==> src/rtl/acc_mac_argmax.sv <==
// acc_mac_argmax: per-class MAC over a streamed frame, then argmax scan.
// Define ACC_SAT_EN to saturate accumulator updates instead of wrapping.
module acc_mac_argmax #(
  parameter int TAPS      = 9,
  parameter int NUM_CLASS = 10,
  parameter int DW        = 8,
  parameter int WW        = 8,
  parameter int ACCW      = 20,
  parameter int IDXW      = 4,
  parameter int WAW       = 7
) (
  input  logic                   clk_i,
  input  logic                   rst,
  input  logic [15:0]            Rm,
  input  logic [15:0]            Rn,
  output logic [IDXW-1:0]        max_index,
  output logic signed [ACCW-1:0] max_value,
  output logic                   valid_o,
  output logic                   busy_o,
  output logic                   drop_o
);
  localparam int CW = (TAPS > 1) ? $clog2(TAPS) : 1;
  localparam int PW = WW + DW;
  localparam int SW = ((ACCW > PW) ? ACCW : PW) + 1;

  typedef enum logic {ACCUM, SCAN} state_t;
  state_t state_q, state_d;

  logic signed [WW-1:0]   w      [NUM_CLASS][TAPS];
  logic signed [ACCW-1:0] acc    [NUM_CLASS];
  logic signed [ACCW-1:0] acc_nx [NUM_CLASS];
  logic signed [PW-1:0]   prod   [NUM_CLASS];
  logic signed [SW-1:0]   sum    [NUM_CLASS];

  logic [CW-1:0]          cnt;
  logic [IDXW-1:0]        sc, best_idx, cand_idx;
  logic signed [ACCW-1:0] best_val, cand_val, sel_val;
  logic                   clr, in_s, wr, accept, last, scan_done;
  logic [WAW-1:0]         wa;
  logic [WAW:0]           e_lo, e_hi;
  logic signed [DW-1:0]   x;
  logic                   unused_rn;

  assign clr       = Rn[15];
  assign in_s      = Rn[0] & ~clr;
  assign wa        = Rn[WAW:1];
  assign wr        = ~clr & ~Rn[0] & (wa != '0);
  assign e_lo      = {wa - WAW'(1), 1'b0};
  assign e_hi      = {wa - WAW'(1), 1'b1};
  assign x         = Rm[DW-1:0];
  assign unused_rn = ^Rn[14:WAW+1];

  assign accept    = in_s & (state_q == ACCUM);
  assign last      = accept & (cnt == CW'(TAPS-1));
  assign scan_done = ~clr & (state_q == SCAN)
                   & (sc == IDXW'(NUM_CLASS-1));
  assign busy_o    = (state_q == SCAN);

  always_comb begin
    for (int c = 0; c < NUM_CLASS; c++) begin
      prod[c]   = PW'(w[c][cnt]) * PW'(x);
      sum[c]    = SW'(acc[c]) + SW'(prod[c]);
      acc_nx[c] = sum[c][ACCW-1:0];
`ifdef ACC_SAT_EN
      if (sum[c][SW-1:ACCW-1] != {(SW-ACCW+1){sum[c][SW-1]}})
        acc_nx[c] = sum[c][SW-1] ? {1'b1, {(ACCW-1){1'b0}}}
                                 : {1'b0, {(ACCW-1){1'b1}}};
`endif
    end
  end

  // Strict greater keeps the lowest index on ties.
  always_comb begin
    sel_val  = acc[sc];
    cand_val = best_val;
    cand_idx = best_idx;
    if (sc == '0 || sel_val > best_val) begin
      cand_val = sel_val;
      cand_idx = sc;
    end
  end

  always_ff @(posedge clk_i or posedge rst) begin
    if (rst) state_q <= ACCUM;
    else     state_q <= state_d;
  end

  always_comb begin
    state_d = state_q;
    unique case (1'b1)
      clr:       state_d = ACCUM;
      last:      state_d = SCAN;
      scan_done: state_d = ACCUM;
      default:   ;
    endcase
  end

  always_ff @(posedge clk_i or posedge rst) begin
    if (rst) begin
      for (int c = 0; c < NUM_CLASS; c++) begin
        acc[c] <= '0;
        for (int t = 0; t < TAPS; t++) w[c][t] <= '0;
      end
      cnt       <= '0;
      sc        <= '0;
      best_idx  <= '0;
      best_val  <= '0;
      max_index <= '0;
      max_value <= '0;
      valid_o   <= 1'b0;
      drop_o    <= 1'b0;
    end else begin
      valid_o <= 1'b0;
      if (wr) begin
        for (int c = 0; c < NUM_CLASS; c++)
          for (int t = 0; t < TAPS; t++)
            if ((WAW+1)'(c*TAPS+t) == e_lo)
              w[c][t] <= Rm[WW-1:0];
            else if ((WAW+1)'(c*TAPS+t) == e_hi)
              w[c][t] <= Rm[8+WW-1:8];
      end
      if (clr) begin
        for (int c = 0; c < NUM_CLASS; c++) acc[c] <= '0;
        cnt    <= '0;
        sc     <= '0;
        drop_o <= 1'b0;
      end else if (accept) begin
        acc <= acc_nx;
        cnt <= last ? '0 : cnt + CW'(1);
      end else if (state_q == SCAN) begin
        if (in_s) drop_o <= 1'b1;
        best_val <= cand_val;
        best_idx <= cand_idx;
        sc       <= sc + IDXW'(1);
        if (scan_done) begin
          max_index <= cand_idx;
          max_value <= cand_val;
          valid_o   <= 1'b1;
          sc        <= '0;
          for (int c = 0; c < NUM_CLASS; c++) acc[c] <= '0;
        end
      end
    end
  end
endmodule

==> config.mk <==
export PLATFORM = ihp-sg13g2
export DESIGN_NAME = acc_mac_argmax
export DESIGN_NICKNAME = d
export VERILOG_FILES = /design/src/rtl/acc_mac_argmax.sv
export SDC_FILE = /design/constraint.sdc
export NUM_CORES = 2
export LEC_CHECK = 0
export BUFFER_PORTS_ARGS = -buffer_cell sg13g2_buf_2
export CAP_MARGIN = 20
export CORE_ASPECT_RATIO = 0.7
export CORE_MARGIN = 30
export CORE_UTILIZATION = 34
export DETAILED_ROUTE_END_ITERATION = 10
export MAX_ROUTING_LAYER = Metal4
export PLACE_DENSITY_LB_ADDON = 0.3
export SLEW_MARGIN = 20
export SYNTH_ARGS = -nofsm -noshare
export SYNTH_HDL_FRONTEND = slang
export SYNTH_SLANG_ARGS = --single-unit
export TNS_END_PERCENT = 30
==> constraint.sdc <==
create_clock -name clk_i -period 18.4 [get_ports clk_i]
set_input_delay 0.92 -clock clk_i [delete_from_list [all_inputs] [get_ports clk_i]]
set_output_delay 0.92 -clock clk_i [all_outputs]
set_load 0.01 [all_outputs]
* Yosys cells after proc, flatten, opt, wreduce, memory -nomap -nowiden *
Cells that the tools add are included.

cells by class
  bitwise logic cells = 13
  multipliers = 10
  order comparisons = 3
  reductions and logical operators = 65
  add/subtract/negate cells = 13
  muxes and demuxes = 101
  equality and inequality tests = 47

operator list
  kind                                                       count
  2-to-1 mux 200 bit                                         4
  2-to-1 mux 8 bit                                           66
  binary-select mux 8 bit (select 4 bit)                     10
  adder 20 x 16 -> 20 bit                                    10
  multiplier 8 x 8 -> 16 bit                                 10
  == test 5 x 7 -> 1 bit (first input constant)              16
  AND reduction 2 bit                                        48
  == test 6 x 7 -> 1 bit (first input constant)              13
  binary-select mux 20 bit (select 4 bit)                    1
  2-to-1 mux 20 bit                                          3
  == test 4 x 7 -> 1 bit (first input constant)              8
  2-to-1 mux 4 bit                                           8
  == test 3 x 7 -> 1 bit (first input constant)              4
  > comparator 20 bit                                        1
  zero test 8 bit                                            2
  == test 2 x 7 -> 1 bit (first input constant)              2
  greater-or-equal comparator 5 bit (second input constant)  2
  inverter 4 -> 5 bit                                        2
  nonzero test 2 bit                                         5
  adder 4 x 1 -> 4 bit (second input constant)               2
  == test 4 bit (second input constant)                      2
  2-to-1 mux 1 bit                                           8
  bitwise AND 1 bit                                          7
  == test 1 x 7 -> 1 bit (first input constant)              1
  12 further kinds                                           17

word-level totals
  flip-flop bits (word level) = 979
  output and inout bits = 27
  word-level logic and storage cells = 361

* Depth between registers and ports, before layout *
  depth after elaboration = 8
  mapped depth = 37
  mapped depth without buffers = 23

* Least setup slack after synthesis *
No wires, ideal clock.

  kind = input to register
  start = in Rm[4]
  end = reg acc[79] in the netlist's numbering
  data arrival time = 4.162 ns
  stages = 31
  library setup time = 0.126 ns
  buffers on the path = 8
  setup slack = 14.112 ns
  cells stage by stage = buf_4 -> inv_1 -> buf_8 -> nor2_1 -> nand3_1 -> o21ai_1 -> xor2_1 -> xnor2_1 -> buf_4 -> xor2_1 -> xnor2_1 -> mux2_1 -> or4_1 -> buf_4 -> xnor2_1 -> xnor2_1 -> and2_1 -> buf_4 -> nand4_1 -> a221oi_1 -> buf_2 -> a21oi_2 -> a21o_1 -> buf_4 -> nor3_1 -> or2_1 -> buf_2 -> a21oi_2 -> nor3_1 -> or3_1 -> nand3_1

on the way
  cells in the longest elaborated chain, start to end = 4

ends and longest elaborated chain
  what                        RTL line  source
  start: declaration          14        input logic [15:0] Rm,
  multiplier 8 x 8 -> 16 bit  61        prod[c] = PW'(w[c][cnt]) * PW'(x);
  adder 20 x 16 -> 20 bit     62        sum[c] = SW'(acc[c]) + SW'(prod[c]);
  2-to-1 mux 200 bit          127       end else if (accept) begin
  2-to-1 mux 200 bit          122       if (clr) begin
  end signal: assignment      128       acc <= acc_nx;
  end: declaration            30        logic signed [ACCW-1:0] acc [NUM_CLASS];

Every way passes these cells.
A chain may end at the register's enable or synchronous reset.

* Worst setup path in the final report *
  start = reg cnt[1]
  end = reg acc[138] in the netlist's numbering

on the way
  cells in the longest elaborated chain, start to end = 8

ends and longest elaborated chain
  what                                                  RTL line  source
  start: declaration                                    35        logic [CW-1:0] cnt;
  start signal: assignment                              129       cnt <= last ? '0 : cnt + CW'(1);
  inverter 4 -> 5 bit (not written as such)             61
  binary-select mux 8 bit (select 4 bit)                61
  2-to-1 mux 8 bit (not written as such) (2 in series)  61
  multiplier 8 x 8 -> 16 bit                            61
  adder 20 x 16 -> 20 bit                               62
  2-to-1 mux 200 bit                                    127
  2-to-1 mux 200 bit                                    122

Every way passes these cells. The select of a mux whose other input is x is not followed.

==> flow_summary.ini <==
[status]
outcome = finished clean

[cts]
clk_path_buf_depth = 4
cts_max_level = 5
cts_tree = built
clkTransAtPathRegs_ns = 0.03
numCtsBuffers = 164
insertion_delay_ns = 0.43
cts-root-buf = buf_16
cts_num_sinks = 979
cts_resized = 0
cts-hold-fix-buffers = 0
postCtsSetupBuffers = 0

[worst_setup_path]
cp-start-kind = flop
slowest_stage = a22oi_1
required_ns = 18.68
endpoint_kind = flop
cp_common_cell = buf_1
arrival_ns = 7.05
critPathMaxStageDelay_ns = 0.36
worstPathMaxFanout = 8
worst-setup-path-type = reg2reg

[sta]
finalCritPeriodShare_pct = 36.76
setup_tns_ns = 0
setup_viol = 0
fin_hold_ws_ns = 0.2800
worstMarginPinSlew_ns = 1.558
relSlewSlack_pct = 37.86
hold_viol_final = 0
slew_viol_final = 0
timing.fmax_mhz = 147.8
fin_crit_ns = 6.764
drv_fanout = 0
fin_worst_skew_ns = 0.03572
rsz0062_at_grt = no

[final_layout]
layout-area-overhead-vs-synth_pct = 0.1329
drive_gt1_share_pct = 2.638
final_nets = 12424
fillers = 32990
n_antenna_cell = 0

[floorplanning]
start_util_pct = 34.24
taps = 0
die_w_um = 913.4
die_area_mm2 = 0.6004
fp-row-count = 157
die_y_um = 657.4
io_pins = 61
core-area_mm2 = 0.5062

[synth]
muxShareOfSynthArea_pct = 10.84
postSynthCellCount = 12775
ys_seq_area_share_pct = 27.67
synth_seq_cells = 979
synth_comb_area_leader = simple AND/OR/NAND/NOR gates
syn_nets = 12809
synth-compound-area-share_pct = 16.78
syn_area_mm2 = 0.1733
yosys_warnings = 1
yosysMostFrequentCell = nand2_1
synth_top_area_cell = dfrbpq_1
synth.area.top_cells = dfrbpq_1 (28%), xnor2_1 (10%), mux2_1 (7.9%)
synth.distinct_cells = 42
yosys.area_share.simple_pct = 20.41
synth-xor-area-share_pct = 13.52
ys.flop_type = dfrbpq_1
netlist_top_cells_count = nand2_1 (1393), o21ai_1 (1363), xnor2_1 (1222), buf_1 (1194), nor2_1 (1045)
syn_area_per_cell_um2 = 13.57
synthDominantCellAreaShare_pct = 27.67

[detailed_routing]
routed-via-count = 84538
vias_per_cell = 6.820
drtIter0Drc = 4326
drc = 0
routedWlPerCell_um = 36.34
drt_first_pass_iters = 5
drt-total-wl_um = 450400
ant_nets = 0

[pwr]
p_per_area_mw_per_mm2 = 47.73
p_comb_share_pct = 34.2
switching_share_pct = 31.51
intPower_w = 0.005652
ir_drop_mv = 1.634
switchingPower_w = 0.002610
seqPwrFrac_pct = 40.3
pwr-share-clk_pct = 25.5
power.leakage_nw = 21560

[min_path]
hold_path_class = reg2reg

[placement]
hpwl_um = 367100
gp_congestion = 0.6259
port_buffers = 53

[global_route]
grt_pass1_wl_um = 654300
grt_max_degree = 9
antenna_found_initial = 2
grt_usage_pct = 12.80
grt_pass1_vias = 85642
gr-total-overflow = 0

[job]
max_cap_violations = 0
==> critical path: cells and delay by family, from the launching register on <==
kind                   cells  cell delay, ns
flip-flops                 1            0.17
multiplexers               1            0.15
XOR/XNOR                   3            0.57
AO/OA/AOI/OAI             12            2.36
AND/OR/NAND/NOR            7            1.00
buffers and inverters      9            2.38
==> area by class of cell <==
type	instances	area (µm²)	area share, %
flip-flops and latches	979	47960	27.63
clock inverters	2	16.33	0.009409
inverters	424	2317	1.335
repair buffers	1214	8911	5.134
multi-input cells	9607	106700	61.47
clock buffers	169	7666	4.417
==> registers in the layout (all words and copies together) (netlist names) <==
name	count
w	720
acc	200
best_val	20
max_value	20
best_idx	4
cnt	4
max_index	4
sc	4
busy_o	1
drop_o	1
valid_o	1
==> routing by layer <==
layer | part of all wire, % | wire length (µm) | vias up | global-route usage [%]
Metal5 | 0 | 0 | - | -
Metal4 | 2.7 | 12030 | 0 | 0.1036
Metal3 | 55 | 247500 | 1713 | 18.90
Metal1 | - | - | 42740 | -
Metal2 | 42 | 190900 | 40085 | 18.03
==> placed cells by master (no fill, tap or decap), types with 55 or more instances in the layout <==
cell type	netlist	final
mux4_1	128	128
nor3_1	207	207
and3_1	59	59
xnor2_1	1222	1222
buf_2	325	55
a221oi_1	190	190
a21oi_1	729	729
buf_16	12	169
or3_1	93	93
nor2b_1	166	166
nand3_1	295	295
o21ai_1	1363	1363
inv_1	419	420
nand2b_1	234	234
mux2_1	759	759
and2_1	206	206
buf_1	1194	1159
dfrbpq_1	979	979
xor2_1	392	392
or2_1	180	180
nand2_1	1393	1393
nor2_1	1045	1045
a22oi_1	348	348
a21o_1	250	250
nand4_1	115	115
==> power groups by stage <==
stage / Clock [W] / Sequential (W) / Combinational [W]
2_1_floorplan: 0 / 0.00337 / 0.00244
3_3_place_gp: 0 / 0.00336 / 0.00277
3_5_place_dp: 0 / 0.00336 / 0.00280
4_1_cts: 0.00208 / 0.00334 / 0.00281
5_1_grt: 0.00217 / 0.00336 / 0.00313
6_report: 0.00211 / 0.00334 / 0.00284
==> kinds of logic after synthesis <==
family	count (synthesis)
DFF	979
and+or+nand+nor	4192
xor gates and xnor gates	1614
AOI/OAI and AO/OA	2907
muxes	894
buffers and inverters	2189
==> final timing paths <==
path                        start            to  slack (ns)  cells past startpoint
hold / removal             w[603]        w[603]        0.28                      2
max in group asynchronous     rst  best_val[13]       14.92                     11
hold reg to reg            w[603]        w[603]        0.28                      2
setup reg to reg           cnt[1]      acc[138]       11.64                     32
setup / recovery           cnt[1]      acc[138]       11.64                     32
min in group asynchronous     rst        w[341]        0.94                      2
==> through the flow <==
| stage | cells | cell area [µm²] | util [%] | total power (W) | worst slack, ns |
|---|---|---|---|---|---|
| after floorplan | 12775 | 173300 | - | 0.005805 | 0.8811 |
| after global placement | 12224 | 165900 | 32.77 | 0.006135 | 11.71 |
| after detailed placement | 12224 | 165900 | 32.77 | 0.006160 | 11.68 |
| after CTS | 12395 | 173500 | 34.28 | 0.008236 | 11.63 |
| after global routing | 12395 | 173500 | 34.28 | 0.008663 | 11.02 |
| final | 12395 | 173500 | 34.28 | 0.008283 | 11.64 |
Power figures use the tool's default switching activity.
